File: src/rtl/hss_pkg.sv
// Shared definitions for the envelope/peak path: sample format and peak FSM encoding.
// Samples are signed Q2.29 in a 32-bit word.
package hss_pkg;

    localparam int DATA_W = 32;
    localparam int FRAC_W = 29;

    typedef enum logic [1:0] {
        ST_IDLE       = 2'd0,
        ST_ABOVE      = 2'd1,
        ST_REFRACTORY = 2'd2
    } peak_state_t;

    // The upstream abs() wraps the most negative value; clamp it to full scale.
    function automatic logic signed [DATA_W-1:0] abs_guard(input logic signed [DATA_W-1:0] x);
        return x[DATA_W-1] ? {1'b0, {(DATA_W-1){1'b1}}} : x;
    endfunction

endpackage

File: src/rtl/moving_average.sv
// Boxcar average over 2^WIN_LOG2 samples; result registered 1 cycle after the accepting in_valid.
// No backpressure: every in_valid is accepted, gaps freeze all state.
module moving_average
    import hss_pkg::*;
#(
    parameter int WIN_LOG2 = 4
) (
    input  logic                     clk,
    input  logic                     rst,
    input  logic                     in_valid,
    input  logic signed [DATA_W-1:0] sample,
    output logic signed [DATA_W-1:0] avg_data,
    output logic                     avg_valid
);

    localparam int DEPTH = 1 << WIN_LOG2;
    localparam int SUM_W = DATA_W + WIN_LOG2;

    logic signed [DATA_W-1:0] buf_mem [DEPTH];
    logic [WIN_LOG2-1:0]      wr_ptr;
    logic                     fill_done;
    logic signed [SUM_W-1:0]  sum;
    logic signed [SUM_W-1:0]  sum_next;
    logic signed [SUM_W-1:0]  new_ext;
    logic signed [SUM_W-1:0]  old_ext;
    logic signed [DATA_W-1:0] oldest;

    // Until the window has filled once, the slot being overwritten holds stale
    // data, so it is treated as zero instead of resetting the memory.
    always_comb begin
        oldest   = fill_done ? buf_mem[wr_ptr] : '0;
        new_ext  = {{WIN_LOG2{sample[DATA_W-1]}}, sample};
        old_ext  = {{WIN_LOG2{oldest[DATA_W-1]}}, oldest};
        sum_next = sum + new_ext - old_ext;
    end

    always_ff @(posedge clk) begin
        if (!rst && in_valid) begin
            buf_mem[wr_ptr] <= sample;
        end
    end

    always_ff @(posedge clk) begin
        if (rst) begin
            sum       <= '0;
            wr_ptr    <= '0;
            fill_done <= 1'b0;
            avg_data  <= '0;
            avg_valid <= 1'b0;
        end else begin
            avg_valid <= in_valid;
            if (in_valid) begin
                sum      <= sum_next;
                wr_ptr   <= wr_ptr + WIN_LOG2'(1);
                avg_data <= sum_next[WIN_LOG2 +: DATA_W];
                if (wr_ptr == '1) begin
                    fill_done <= 1'b1;
                end
            end
        end
    end

endmodule

File: src/rtl/envelope_peak_detector.sv
// Smooths the envelogram and reports the maximum of each above-threshold excursion.
// env 1 cycle after in_valid, peak 1 cycle after the falling env sample; no backpressure.
module envelope_peak_detector
    import hss_pkg::*;
#(
    parameter int WIN_LOG2 = 4,
    parameter int REFRACT  = 64
) (
    input  logic                     CLK,
    input  logic                     RST,
    input  logic signed [DATA_W-1:0] input_data,
    input  logic                     in_valid,
    input  logic signed [DATA_W-1:0] threshold,
    output logic signed [DATA_W-1:0] env_data,
    output logic                     env_valid,
    output logic                     peak_valid,
    output logic signed [DATA_W-1:0] peak_value,
    output logic [15:0]              peak_index
);

    localparam int CNT_W = (REFRACT > 1) ? $clog2(REFRACT) : 1;

    logic signed [DATA_W-1:0] sample_guarded;
    peak_state_t              state;
    logic [15:0]              sample_idx;
    logic [15:0]              max_idx;
    logic signed [DATA_W-1:0] max_val;
    logic [CNT_W-1:0]         refr_cnt;

    assign sample_guarded = abs_guard(input_data);

    moving_average #(
        .WIN_LOG2 (WIN_LOG2)
    ) u_mavg (
        .clk       (CLK),
        .rst       (RST),
        .in_valid  (in_valid),
        .sample    (sample_guarded),
        .avg_data  (env_data),
        .avg_valid (env_valid)
    );

    // sample_idx is the index of the env sample currently presented on env_data.
    always_ff @(posedge CLK) begin
        if (RST) begin
            state      <= ST_IDLE;
            sample_idx <= '0;
            max_idx    <= '0;
            max_val    <= '0;
            refr_cnt   <= '0;
            peak_valid <= 1'b0;
            peak_value <= '0;
            peak_index <= '0;
        end else begin
            peak_valid <= 1'b0;
            if (env_valid) begin
                sample_idx <= sample_idx + 16'd1;
                case (state)
                    ST_IDLE: begin
                        if (env_data > threshold) begin
                            state   <= ST_ABOVE;
                            max_val <= env_data;
                            max_idx <= sample_idx;
                        end
                    end
                    ST_ABOVE: begin
                        if (env_data <= threshold) begin
                            peak_valid <= 1'b1;
                            peak_value <= max_val;
                            peak_index <= max_idx;
                            refr_cnt   <= '0;
                            state      <= ST_REFRACTORY;
                        end else if (env_data > max_val) begin
                            max_val <= env_data;
                            max_idx <= sample_idx;
                        end
                    end
                    ST_REFRACTORY: begin
                        // The REFRACT-th sample is still ignored; IDLE sees the next one.
                        if (refr_cnt == CNT_W'(REFRACT - 1)) begin
                            state <= ST_IDLE;
                        end else begin
                            refr_cnt <= refr_cnt + CNT_W'(1);
                        end
                    end
                    default: state <= ST_IDLE;
                endcase
            end
        end
    end

endmodule

File: config.mk
export PLATFORM = ihp-sg13g2
export DESIGN_NAME = envelope_peak_detector
export DESIGN_NICKNAME = d
export VERILOG_FILES = /design/src/rtl/hss_pkg.sv /design/src/rtl/moving_average.sv /design/src/rtl/envelope_peak_detector.sv
export SDC_FILE = /design/constraint.sdc
export NUM_CORES = 1
export LEC_CHECK = 0
export ABC_CLOCK_PERIOD_IN_PS = 4400
export CELL_PAD_IN_SITES_DETAIL_PLACEMENT = 0
export CELL_PAD_IN_SITES_GLOBAL_PLACEMENT = 1
export CORE_AREA = 18 18 376 379
export DETAILED_ROUTE_END_ITERATION = 10
export DIE_AREA = 0 0 394 397
export DONT_BUFFER_PORTS = 1
export MAX_ROUTING_LAYER = Metal4
export PLACE_DENSITY = 0.79
export SLEW_MARGIN = 20
export SYNTH_ARGS = -nofsm -noshare
export SYNTH_HDL_FRONTEND = slang
export SYNTH_SLANG_ARGS = --single-unit
File: constraint.sdc
create_clock -name CLK -period 4.4 [get_ports CLK]
set_clock_uncertainty 0.15 [all_clocks]
set_input_delay 0.88 -clock CLK [delete_from_list [all_inputs] [get_ports CLK]]
set_output_delay 0.88 -clock CLK [all_outputs]
set_load 0.03 [all_outputs]
======== Word-level counts from Yosys, hierarchy flattened ========
Memory sizes are Yosys's and may differ from the RTL's. A register that Yosys moved wholly into a read port is not among the register bits.
Cells that the tools add are included.
word-level totals
  bits in registers ....................... 195
  bits in latches ......................... 0
  RAM bits ................................ 496
  memory bits (read-only) ................. 0
  output and inout port bits .............. 82
  memories kept ........................... 1
operators by class
  add/sub/neg operators ................... 5
  multipliers ............................. 0
  div/mod/pow operators ................... 0
  order comparisons ....................... 3
  equal/unequal tests ..................... 10
  shift-type cells ........................ 0
  mux-type cells .......................... 22
  bitwise operators ....................... 2
  reductions and logical operators ........ 11
memory list
  memory          words  width  rd ports  clocked after Yosys merged registers in  wr ports  RTL line              source
  u_mavg.buf_mem  16     31     1         1                                        1         moving_average.sv:19  logic signed [DATA_W-1:0] buf_mem [DEPTH];
operators with widths
  cell                     number
  $mux W32                 4
  $gt A32 B32 Y1           2
  $pmux W32 S2             1
  $mux W16                 3
  $add A36 B32 Y36         1
  $sub A36 B32 Y36         1
  $le A32 B32 Y1           1
  $pmux W16 S2             1
  $mux W31                 1
  $add A16 B1 Y16 const B  1
  $mux W6                  2
  $ne A2 B2 Y1 const B     6
  $pmux W6 S2              1
  $mux W4                  2
  $reduce_and A4 Y1        2
  $add A6 B1 Y6 const B    1
  $eq A6 B6 Y1 const B     1
  $mux W2                  3
  $pmux W2 S3              1
  $reduce_and A5 Y1        1
  $add A4 B1 Y4 const B    1
  $eq A4 B4 Y1 const B     1
  $reduce_bool A2 Y1       2
  $mux W1                  3
  9 further kinds          10

======== Logic depth before layout (Yosys ltp) ========
Gate-level depths: netlist of the first run.
  word-level depth ........................ 4
  mapped depth ............................ 27
  depth with buffers taken out ............ 18

======== Hierarchy ========
Synthesis of the first run repeated with hierarchy kept, for this count alone.
second synthesis, totals
  cell total of the unflattened synthesis .. 3281
  area, all modules ....................... 67231.5 um^2
modules (own cells, without submodules)
  module                  instances  cells each  area an instance (um^2)
  moving_average          1          2462        53712.8
  envelope_peak_detector  1          819         13518.8

======== Least setup slack after synthesis of the first run ========
OpenSTA, ideal clock, no wires.
  kind .................................... input to register
  start ................................... in input_data[31]
  end ..................................... reg u_mavg.sum[32]
  library setup time ...................... 0.122 ns
  data arrival time ....................... 3.419 ns
  path slack .............................. 0.709 ns
  stages on the path ...................... 23
  path through ............................ buf_2 > nor2_1 > buf_1 > xnor2_1 > and3_1 > buf_1 > o21ai_1 > a221oi_1 > a221oi_1 > or4_1 > buf_2 > o21ai_1 > buf_4 > a221oi_1 > nor3_1 > nor3_2 > buf_8 > o21ai_1 > a21oi_2 > a21oi_2 > a21oi_2 > mux2_1 > mux2_1
between the ends
  word-level cells in the longest chain between the ends .. 3
RTL lines
  item                    RTL line                      source
  start: declaration      envelope_peak_detector.sv:11  input logic signed [DATA_W-1:0] input_data,
  $mux W31                hss_pkg.sv:16                 return x[DATA_W-1] ? {1'b0, {(DATA_W-1){1'b1}}} : x;
  $add A36 B32 Y36        moving_average.sv:34          sum_next = sum + new_ext - old_ext;
  $sub A36 B32 Y36        moving_average.sv:34
  end signal: assignment  moving_average.sv:53          sum <= sum_next;
  end: declaration        moving_average.sv:22          logic signed [SUM_W-1:0] sum;
No other way between the ends.
A chain may end at the register's enable or synchronous reset.

==> results.sh, run 1 <==
export IMPL_global_route_wire_length_before_repair_um=194600
export IMPL_netlist_area_um2=63420
export IMPL_hold_violations=0
export IMPL_drv_fanout=1
export IMPL_placement_io_buffers=0
export IMPL_drc=0
export IMPL_worst_hold_path_type="reg2reg"
export IMPL_tap_cell_count=0
export IMPL_worst_setup_path_end_kind="register"
export IMPL_synthDistinctLibCells=37
export IMPL_timing_max_slew_rel_slack_pct=64.25
export IMPL_failed_checks="fanout limit"
export IMPL_timing_max_transition_violations_final=0
export IMPL_period_minus_slack_ps=4111
export IMPL_final_area_um2=72420
export IMPL_clkSinkCount=663
export IMPL_yosys_top_cell_by_area="sg13g2_dfrbpq_1"
export IMPL_grt_pass1_vias=26870
export IMPL_drt_wl_total_um=129100
export IMPL_p_leak_uw=3.913
export IMPL_htreeDepth=4
export IMPL_crit_fanout=8
export IMPL_chipHeight_um=397
export IMPL_first_pass_iters=7
export IMPL_fmax_ghz=0.2433
export IMPL_hpwl_reported_at_the_end_of_detailed_placement_um=98850
export IMPL_initial_utilization_pct=49.39
export IMPL_grt_antenna_before_repair=0
export IMPL_num_vias=26340
export IMPL_finalCritPeriodShare_pct=93.43
export IMPL_gr_total_overflow=0
export IMPL_track_usage_pct=14.56
export IMPL_nNetsFinal=4429
export IMPL_i_o_pins=149
export IMPL_setup_violations=0
export IMPL_cts_reportedPaths_clkPinSlew_ps=30
export IMPL_metal3RoutedLength_um=60940
export IMPL_detail_route_vias_per_cell=6.021
export IMPL_grt_max_degree=135
export IMPL_synth_avg_cell_area_um2=17.38
export IMPL_worstMarginPinSlew_ps=896.3
export IMPL_netlist_area_leader_share_pct=51.21
export IMPL_syn2layout_area_growth_pct=14.18
export IMPL_critPathKind="reg2reg"
export IMPL_clk_insertion_delay_late_ps=350
export IMPL_num_rows=95
export IMPL_post_cts_resized_instances=0
export IMPL_fillers=6752
export IMPL_tns_ps=0
export IMPL_netlist_instances=3650
export IMPL_placed_cell_area_um2=67270
export IMPL_status="finished, violations left"
export IMPL_timing_critical_path_arrival_ps=4190
export IMPL_ys_flop_type="sg13g2_dfrbpq_1"
export IMPL_maximum_capacitance_violations=0
export IMPL_yosys_warnings=1
export IMPL_synth_most_common_cell="sg13g2_dfrbpq_1"
export IMPL_ant_nets=0
export IMPL_synth_sequential_area_ratio_pct=51.21
export IMPL_die_outline_width_um=394
export IMPL_numPlacedInstances=4258
export IMPL_die_area_um2=156400
export IMPL_grt_setup_unrepaired="false"
export IMPL_metal4WireLength_um=3214
export IMPL_post_synth_main_area_contributors="sg13g2_dfrbpq_1 (51%), sg13g2_a21oi_1 (6.8%), sg13g2_mux4_1 (6.4%)"
export IMPL_initialDrtViolationCount=1243
export IMPL_vdd_ir_drop_max_mv=6.183
export IMPL_route_layer_metal2_wl_um=64930
export IMPL_p_per_area_nw_per_um2=240.3
export IMPL_timing_critical_path_from_type="register"
export IMPL_cts_root_buffer_cell="sg13g2_buf_16"
export IMPL_area_taken_by_multi_input_logic_gates_um2=26910
export IMPL_fin_total_pwr_uw=17400
export IMPL_post_drt_wl_per_cell_um=29.51
export IMPL_final_layout_size_suffix_gt1_share_pct=3.681
export IMPL_clock_path_buffers=3
export IMPL_cts_made_buffers=100
export IMPL_finalNonFillerCells=4374
export IMPL_antenna_cells_inserted=0
export IMPL_place_gp_congestion=0.5818
export IMPL_regArea_um2=32480
export IMPL_timing_critical_path_required_ps=4480
export IMPL_yosys_top_cells_count="sg13g2_dfrbpq_1 (663), sg13g2_nor2_1 (495), sg13g2_a21oi_1 (474)"
export IMPL_tritoncts="done"
export IMPL_routed_top_layer="Metal4"
export IMPL_synth_seq_cells=663
export IMPL_cts_hold_buffers=0
export IMPL_area_of_the_core_um2=128400
==> where the power goes <==
| part | internal (µW) | total (µW) | switching (µW) |
|---|---|---|---|
| Combinational | 1080 | 2470 | 1390 |
| Clock | 3720 | 5600 | 1870 |
| Sequential | 8960 | 9330 | 372 |
| Total | 13800 | 17400 | 3630 |
==> cell families after synthesis <==
logic type             after synthesis  synth area share, %
multiplexers                       242                10.29
other                                1              0.01144
AO/OA/AOI/OAI                      888                13.05
flip-flops                         663                51.21
AND/OR/NAND/NOR                   1224                15.47
XOR/XNOR                           158                3.616
buffers and inverters              474                6.348
==> flip-flops by register name (all words and copies together), names as in the netlist, 2 cells and up, named ones only <==
register / cells
state: 2
sample_idx: 16
u_mavg.buf_mem: 496
max_val: 32
u_mavg.sum: 36
peak_value: 32
max_idx: 16
peak_index: 16
u_mavg.wr_ptr: 4
refr_cnt: 6
==> layout make-up <==
type / instances / share of cell area [%]
Clock buffer: 113 / 7.078
Clock inverter: 1 / 0.007516
Sequential cell: 663 / 44.85
Inverter: 60 / 0.4510
Tie cell: 663 / 6.644
Timing Repair Buffer: 362 / 3.811
Multi-Input combinational cell: 2512 / 37.16
==> worst max-delay path, stage by stage, from the launching register on <==
cell and delay [ps]:
sg13g2_dfrbpq_1 350, sg13g2_buf_8 170, sg13g2_buf_1 250, sg13g2_buf_1 360
sg13g2_mux4_1 330, sg13g2_mux4_1 210, sg13g2_nand2_1 90, sg13g2_xnor2_1 210
sg13g2_xor2_1 180, sg13g2_nor2b_1 110, sg13g2_and2_1 80, sg13g2_a221oi_1 310
sg13g2_nor3_1 130, sg13g2_nor3_2 160, sg13g2_buf_1 170, sg13g2_o21ai_1 70
sg13g2_nand3_1 110, sg13g2_nand2_2 100, sg13g2_a21oi_2 130, sg13g2_mux2_1 190
sg13g2_mux2_1 140
==> path summary, 6_finish.rpt <==
check | startpoint | endpoint | slack (ps) | cells after the start
hold / removal | u_mavg.buf_mem[5][11] | u_mavg.buf_mem[5][11] | 130 | 2
setup / recovery | register | u_mavg.sum[31] | 290 | 20
setup reg to reg | register | u_mavg.sum[31] | 290 | 20
hold reg to reg | u_mavg.buf_mem[5][11] | u_mavg.buf_mem[5][11] | 130 | 2
==> timing repair <==
action                     4_1_cts  5_1_grt
setup buffers                    0        2
hold endpoints to repair         0        0
setup endpoints to repair        0        2
==> routing by layer <==
| metal | track usage, % | vias to the layer above |
|---|---|---|
| Metal1 | - | 13740 |
| Metal2 | 24.37 | 12200 |
| Metal3 | 18.23 | 392 |
| Metal4 | 0.2148 | 0 |
| Metal5 | - | - |
==> cells in the final DEF, fill, tap and decap left out <==
master / netlist / routed
sg13g2_xor2_1: 47 / 47
sg13g2_nand2_2: 3 / 3
sg13g2_nor2_1: 495 / 495
sg13g2_dfrbpq_1: 663 / 663
sg13g2_nand2b_2: 1 / 1
sg13g2_nand3_1: 32 / 32
sg13g2_xnor2_1: 111 / 111
sg13g2_buf_16: 8 / 113
sg13g2_buf_1: 347 / 330
sg13g2_nor4_2: 5 / 5
sg13g2_a221oi_1: 14 / 14
sg13g2_or4_1: 6 / 6
sg13g2_nor2b_1: 62 / 62
sg13g2_and4_1: 3 / 3
sg13g2_nor3_1: 28 / 28
sg13g2_nor3_2: 1 / 1
sg13g2_buf_2: 32 / 25
sg13g2_or2_1: 32 / 32
sg13g2_and2_1: 58 / 58
sg13g2_tiehi: 1 / 663
sg13g2_o21ai_1: 352 / 352
sg13g2_mux2_1: 135 / 135
sg13g2_a21o_1: 20 / 20
sg13g2_nand2_1: 377 / 377
sg13g2_a22oi_1: 22 / 22
sg13g2_inv_1: 60 / 61
sg13g2_nand4_1: 22 / 22
sg13g2_buf_8: 15 / 4
sg13g2_nor4_1: 18 / 18
sg13g2_nand2b_1: 57 / 57
sg13g2_a21oi_2: 6 / 6
sg13g2_or3_1: 12 / 12
sg13g2_nand3b_1: 6 / 6
sg13g2_and3_1: 6 / 6
sg13g2_buf_4: 12 / 3
sg13g2_mux4_1: 107 / 107
sg13g2_a21oi_1: 474 / 474
==> through the flow <==
step           utilization, %  setup slack [ps]  hold slack [ps]
2_1_floorplan               -             709.0            112.2
3_3_place_gp            52.39             285.8            120.2
6_report                56.39             289.0            130.7
4_1_cts                 56.38             245.7            133.0
5_1_grt                 56.39             52.08            143.8
3_5_place_dp            52.39             231.0            126.0
No activity file was read; power rests on OpenSTA's default activity.
==> run 2: changes to the inputs <==
Settings changed: RECOVER_POWER set to 50.
==> run 2 against run 1 <==
  * The flow still finishes with violations (fanout limit)
  * Cell count stayed put
  * Critical path depth unchanged
  * Non-clock buffer count unchanged
  * Largest cell class unchanged
  * Core utilization about the same
  * Die area is the same
  * Sequential share of layout area hardly changed
  * Routed wire length is essentially flat
  * Register-to-register slack about the same
==> results.sh, run 2 (same netlist as run 1, synthesis figures left out) <==
export IMPL_status="finished, violations left"
export IMPL_failed_checks="fanout limit"
export IMPL_final_layout_size_suffix_gt1_share_pct=3.635
export IMPL_tap_cell_count=0
export IMPL_grt_pass1_vias=26870
export IMPL_finalCritPeriodShare_pct=93.45
export IMPL_place_gp_congestion=0.5818
export IMPL_cts_reportedPaths_clkPinSlew_ps=30
export IMPL_fmax_ghz=0.2432
export IMPL_die_outline_width_um=394
export IMPL_drv_fanout=1
export IMPL_gr_total_overflow=0
export IMPL_drt_wl_total_um=129100
export IMPL_setup_violations=0
export IMPL_track_usage_pct=14.56
export IMPL_num_vias=26340
export IMPL_largest_register="u_mavg.buf_mem"
export IMPL_clock_path_buffers=3
export IMPL_timing_max_transition_violations_final=0
export IMPL_maximum_capacitance_violations=0
export IMPL_ant_nets=0
export IMPL_initialDrtViolationCount=1247
export IMPL_nNetsFinal=4429
export IMPL_critPathKind="reg2reg"
export IMPL_timing_critical_path_required_ps=4480
export IMPL_timing_critical_path_buf_inv=4
export IMPL_post_drt_wl_per_cell_um=29.51
export IMPL_cts_root_buffer_cell="sg13g2_buf_16"
export IMPL_period_minus_slack_ps=4112
export IMPL_post_cts_resized_instances=0
export IMPL_placement_io_buffers=0
export IMPL_metal3RoutedLength_um=60940
export IMPL_detail_route_vias_per_cell=6.023
export IMPL_largest_stage_delay_on_the_critical_path_ps=360
export IMPL_cts_hold_buffers=0
export IMPL_cpLargestDelayFamily="buffers and inverters"
export IMPL_hp_start="u_mavg.buf_mem[5][11]"
export IMPL_pre_cts_slack_ps=231.0
export IMPL_initial_utilization_pct=49.39
export IMPL_tns_ps=0
export IMPL_metal4WireLength_um=3208
export IMPL_worst_setup_path_end_kind="register"
export IMPL_crit_fanout=8
export IMPL_first_pass_iters=7
export IMPL_route_layer_metal2_wl_um=64920
export IMPL_registers_with_the_most_flip_flops="u_mavg.buf_mem (496), u_mavg.sum (36)"
export IMPL_worst_hold_path_type="reg2reg"
export IMPL_hpwl_reported_at_the_end_of_detailed_placement_um=98850
export IMPL_chipHeight_um=397
export IMPL_library_cell_appearing_most_often_on_the_critical_path="sg13g2_buf_1"
export IMPL_htreeDepth=4
export IMPL_timing_final_ws_setup_ps=288.2
export IMPL_clkSinkCount=663
export IMPL_fillers=6752
export IMPL_p_per_area_nw_per_um2=240.4
export IMPL_critical_path_slowest_cell="sg13g2_buf_1"
export IMPL_i_o_pins=149
export IMPL_syn2layout_area_growth_pct=14.17
export IMPL_num_rows=95
export IMPL_antenna_cells_inserted=0
export IMPL_area_of_the_core_um2=128400
export IMPL_largest_reg_flops=496
export IMPL_grt_setup_unrepaired="false"
export IMPL_grt_max_degree=135
export IMPL_grt_antenna_before_repair=0
export IMPL_timing_critical_path_arrival_ps=4190
export IMPL_timing_critical_path_cells="buf_8 -> buf_1 -> buf_1 -> mux4_1 -> mux4_1 -> nand2_1 -> xnor2_1 -> xor2_1 -> nor2b_1 -> and2_1 -> a221oi_1 -> nor3_1 -> nor3_2 -> buf_1 -> o21ai_1 -> nand3_1 -> nand2_2 -> a21oi_2 -> mux2_1 -> mux2_1"
export IMPL_hold_violations=0
export IMPL_timing_critical_path_from_type="register"
export IMPL_drc=0
export IMPL_cts_made_buffers=100
export IMPL_vdd_ir_drop_max_mv=6.183
export IMPL_tritoncts="done"
export IMPL_timing_max_slew_rel_slack_pct=64.25
export IMPL_layout_cells_most_common_list="sg13g2_dfrbpq_1 (663), sg13g2_tiehi (663), sg13g2_nor2_1 (495)"
export IMPL_worstMarginPinSlew_ps=896.3
export IMPL_die_area_um2=156400
export IMPL_p_leak_uw=3.913
export IMPL_clk_insertion_delay_late_ps=350
export IMPL_global_route_wire_length_before_repair_um=194600
==> run 2: changes by cell type in the layout (fill, tap and decap cells not counted) <==
cell	change
sg13g2_buf_1	+2
sg13g2_buf_2	-1
sg13g2_buf_4	-1
==> run 2: where the power goes <==
part           switching, µW  internal [µW]
logic                   1390           1080
registers                372           8960
clock network           1870           3720
total                   3630          13800
==> run 2: worst paths after layout <==
kind / cells after the start / endpoint / slack [ps]
setup reg to reg: 20 / u_mavg.sum[31] / 290
setup / recovery: 20 / u_mavg.sum[31] / 290
hold reg to reg: 2 / u_mavg.buf_mem[5][11] / 130
hold / removal: 2 / u_mavg.buf_mem[5][11] / 130
==> run 2: repair_timing <==
item | CTS | global route
setup buffers | 0 | 2
setup endpoints to repair | 0 | 2
hold endpoints to repair | 0 | 0
==> run 2: worst reg2reg max path, stage delays in order, from the launching register on <==
cell	delay, ps
sg13g2_dfrbpq_1	350
sg13g2_buf_8	170
sg13g2_buf_1	250
sg13g2_buf_1	360
sg13g2_mux4_1	330
sg13g2_mux4_1	210
sg13g2_nand2_1	90
sg13g2_xnor2_1	210
sg13g2_xor2_1	180
sg13g2_nor2b_1	110
sg13g2_and2_1	80
sg13g2_a221oi_1	310
sg13g2_nor3_1	130
sg13g2_nor3_2	160
sg13g2_buf_1	170
sg13g2_o21ai_1	70
sg13g2_nand3_1	110
sg13g2_nand2_2	100
sg13g2_a21oi_2	130
sg13g2_mux2_1	190
sg13g2_mux2_1	140
==> run 2: per-stage QoR <==
step | hold WS, ps | util (%) | area, µm² | instances | power [µW]
after floorplan | 112.2 | - | 68230 | 4312 | 11310
final | 130.7 | 56.39 | 72410 | 4374 | 17410
after detailed placement | 126.0 | 52.39 | 67270 | 4258 | 11850
after global routing | 143.8 | 56.39 | 72410 | 4374 | 18000
after CTS | 133.0 | 56.38 | 72400 | 4372 | 17440
after global placement | 120.2 | 52.39 | 67270 | 4258 | 11820
==> run 2: layer usage <==
layer | vias up | global-route usage [%] | share of wire (%)
Metal5 | - | - | 0
Metal4 | 0 | 0.2148 | 2.5
Metal3 | 395 | 18.23 | 47
Metal2 | 12210 | 24.37 | 50
Metal1 | 13740 | - | -
==> run 2: cell type report <==
type,instances,area (µm²),area share (%)
Timing Repair Buffer,362,2751,3.799
Clock buffer,113,5126,7.079
Sequential cell,663,32480,44.86
Multi-Input combinational cell,2512,26910,37.16
Clock inverter,1,5.443,0.007517
Inverter,60,326.6,0.4510
Tie cell,663,4812,6.645
==> run 3: changes to the inputs <==
Settings changed: CORE_AREA 18 18 376 379 to 25 25 383 386, DIE_AREA 0 0 394 397 to 0 0 408 411.
==> run 3 against run 2 <==
  * The run still ends with fanout limit unresolved
  * Worst setup slack better by 81 ps
  * Via count down 0.90%
  * Die area up 7.2%
  * Design area down 0.12%
  * Core utilization about the same
  * Critical path type unchanged
  * Highest routed layer unchanged
==> results.sh, run 3 (same netlist as run 1, synthesis figures left out) <==
export IMPL_vdd_ir_drop_max_mv=15.20
export IMPL_hpwl_reported_at_the_end_of_detailed_placement_um=97910
export IMPL_hold_violations=0
export IMPL_timing_final_ws_setup_ps=369.6
export IMPL_timing_critical_path_from_type="register"
export IMPL_finalNonFillerCells=4369
export IMPL_cts_made_buffers=100
export IMPL_clk_insertion_delay_late_ps=360
export IMPL_timing_critical_path_required_ps=4470
export IMPL_die_area_um2=167700
export IMPL_track_usage_pct=13.38
export IMPL_power_combinational_fraction_pct=14.1
export IMPL_area_of_the_core_um2=128200
export IMPL_cts_root_buffer_cell="sg13g2_buf_16"
export IMPL_grt_max_degree=135
export IMPL_fin_total_pwr_uw=17370
export IMPL_i_o_pins=149
export IMPL_p_switching_uw=3593
export IMPL_worst_setup_path_end_kind="register"
export IMPL_num_rows=95
export IMPL_largest_register="u_mavg.buf_mem"
export IMPL_numPlacedInstances=4254
export IMPL_initialDrtViolationCount=1200
export IMPL_drc=0
export IMPL_pre_cts_slack_ps=207.9
export IMPL_crit_fanout=8
export IMPL_global_route_wire_length_before_repair_um=192900
export IMPL_cts_reportedPaths_clkPinSlew_ps=30
export IMPL_status="finished, violations left"
export IMPL_num_vias=26110
export IMPL_drt_wl_total_um=126400
export IMPL_worst_r2r_setup_slack_ps=370
export IMPL_worst_hold_path_type="reg2reg"
export IMPL_p_leak_uw=3.914
export IMPL_ant_nets=0
export IMPL_period_minus_slack_ps=4030
export IMPL_largest_reg_flops=496
export IMPL_timing_critical_path_arrival_ps=4100
export IMPL_worstMarginPinSlew_ps=548.0
export IMPL_clkSinkCount=663
export IMPL_fmax_ghz=0.2481
export IMPL_detail_route_vias_per_cell=5.975
export IMPL_final_core_utilization_pct=56.40
export IMPL_endpoint="u_mavg.sum[35]"
export IMPL_first_pass_iters=5
export IMPL_tns_ps=0
export IMPL_nNetsFinal=4424
export IMPL_drv_fanout=1
export IMPL_gr_total_overflow=0
export IMPL_placement_io_buffers=0
export IMPL_grt_setup_unrepaired="false"
export IMPL_r2r_end="u_mavg.sum[35]"
export IMPL_setup_violations=0
export IMPL_syn2layout_area_growth_pct=14.04
export IMPL_largest_stage_delay_on_the_critical_path_ps=300
export IMPL_power_switching_fraction_pct=20.69
export IMPL_p_per_area_nw_per_um2=240.1
export IMPL_grt_pass1_vias=27050
export IMPL_grt_antenna_before_repair=0
export IMPL_critPathKind="reg2reg"
export IMPL_initial_utilization_pct=49.46
export IMPL_timing_max_transition_violations_final=0
export IMPL_antenna_cells_inserted=0
export IMPL_failed_checks="fanout limit"
export IMPL_layout_cells_most_common_list="sg13g2_dfrbpq_1 (663), sg13g2_tiehi (663), sg13g2_nor2_1 (495)"
export IMPL_tritoncts="done"
export IMPL_maximum_capacitance_violations=0
export IMPL_htreeDepth=4
export IMPL_clock_path_buffers=3
export IMPL_tap_cell_count=0
export IMPL_sequentialPowerShare_pct=53.7
export IMPL_registers_with_the_most_flip_flops="u_mavg.buf_mem (496), u_mavg.sum (36)"
export IMPL_timing_critical_path_cells="buf_1 -> buf_1 -> nand2b_1 -> o21ai_1 -> or2_1 -> a21oi_1 -> nor3_1 -> or2_1 -> a221oi_1 -> or4_1 -> o21ai_1 -> a221oi_1 -> buf_2 -> nor3_1 -> nor3_2 -> buf_1 -> o21ai_1 -> nand3_1 -> nand2_2 -> a21oi_2 -> mux2_1 -> mux2_1"
export IMPL_p_clk_share_pct=32.2
export IMPL_chipHeight_um=411
export IMPL_timing_max_slew_rel_slack_pct=78.15
export IMPL_internal_power_uw=13770
export IMPL_r2r_worst_path_cells=22
export IMPL_critical_path_slowest_cell="sg13g2_nand2b_1"
export IMPL_post_drt_wl_per_cell_um=28.93
export IMPL_final_layout_size_suffix_gt1_share_pct=3.525
export IMPL_finalCritPeriodShare_pct=91.60
export IMPL_cts_hold_buffers=0
export IMPL_place_gp_congestion=0.6446
export IMPL_die_outline_width_um=408
-- run 3: changes by cell type in the layout (fill, tap and decap cells not counted) --
| cell | delta |
|---|---|
| sg13g2_buf_8 | -3 |
| sg13g2_buf_4 | +1 |
| sg13g2_buf_2 | -3 |
-- run 3: area by class of cell --
class | count | area, µm²
multi-input cells | 2512 | 26910
inverters | 60 | 326.6
flip-flops and latches | 663 | 32480
clock buffers | 113 | 5126
fillers | 6732 | 55920
repair buffers | 357 | 2667
tie cells | 663 | 4812
clock inverters | 1 | 5.443
-- run 3: worst min path at each step --
stage | start | end | slack (ps) | cells past startpoint
2_1_floorplan | u_mavg.buf_mem[5][13] | u_mavg.buf_mem[5][13] | 110 | 2
3_3_place_gp | u_mavg.buf_mem[6][17] | u_mavg.buf_mem[6][17] | 120 | 2
3_5_place_dp | u_mavg.buf_mem[2][13] | u_mavg.buf_mem[2][13] | 130 | 2
4_1_cts | u_mavg.buf_mem[10][22] | u_mavg.buf_mem[10][22] | 130 | 2
5_1_grt | u_mavg.buf_mem[6][0] | u_mavg.buf_mem[6][0] | 140 | 2
6_report | u_mavg.buf_mem[6][28] | u_mavg.buf_mem[6][28] | 130 | 2
-- run 3: what timing repair did --
item / 4_1_cts / 5_1_grt
setup buffers: 0 / 1
setup endpoints to repair: 0 / 7
gates resized for setup: 0 / 2
hold endpoints to repair: 0 / 0
-- run 3: power groups by stage --
stage / clock (µW) / combinational (µW) / sequential, µW
final: 5590 / 2450 / 9320
after detailed placement: 0 / 2430 / 9390
after CTS: 5630 / 2440 / 9320
after global placement: 0 / 2400 / 9380
after floorplan: 0 / 2160 / 9150
after global routing: 5860 / 2740 / 9380
-- run 3: per-stage QoR --
| stage | hold slack (ps) | cell area, µm² |
|---|---|---|
| floorplan | 112.2 | 68230 |
| global placement | 120.1 | 67190 |
| detailed placement | 127.0 | 67190 |
| CTS | 133.8 | 72320 |
| global route | 143.1 | 72330 |
| finish | 130.7 | 72330 |
-- run 3: critical path: cells and delay by family (launching register included) --
kind / cells / cell delay (ps)
AOI/OAI and AO/OA: 7 / 870
muxes: 2 / 310
and+or+nand+nor: 9 / 1560
buffers and inverters: 4 / 710
DFF: 1 / 290
-- run 3: metal layers --
layer	wire, µm	GRT usage (%)
Metal4	2244	0.1214
Metal3	59360	16.76
Metal2	64800	22.45
Metal5	0	-
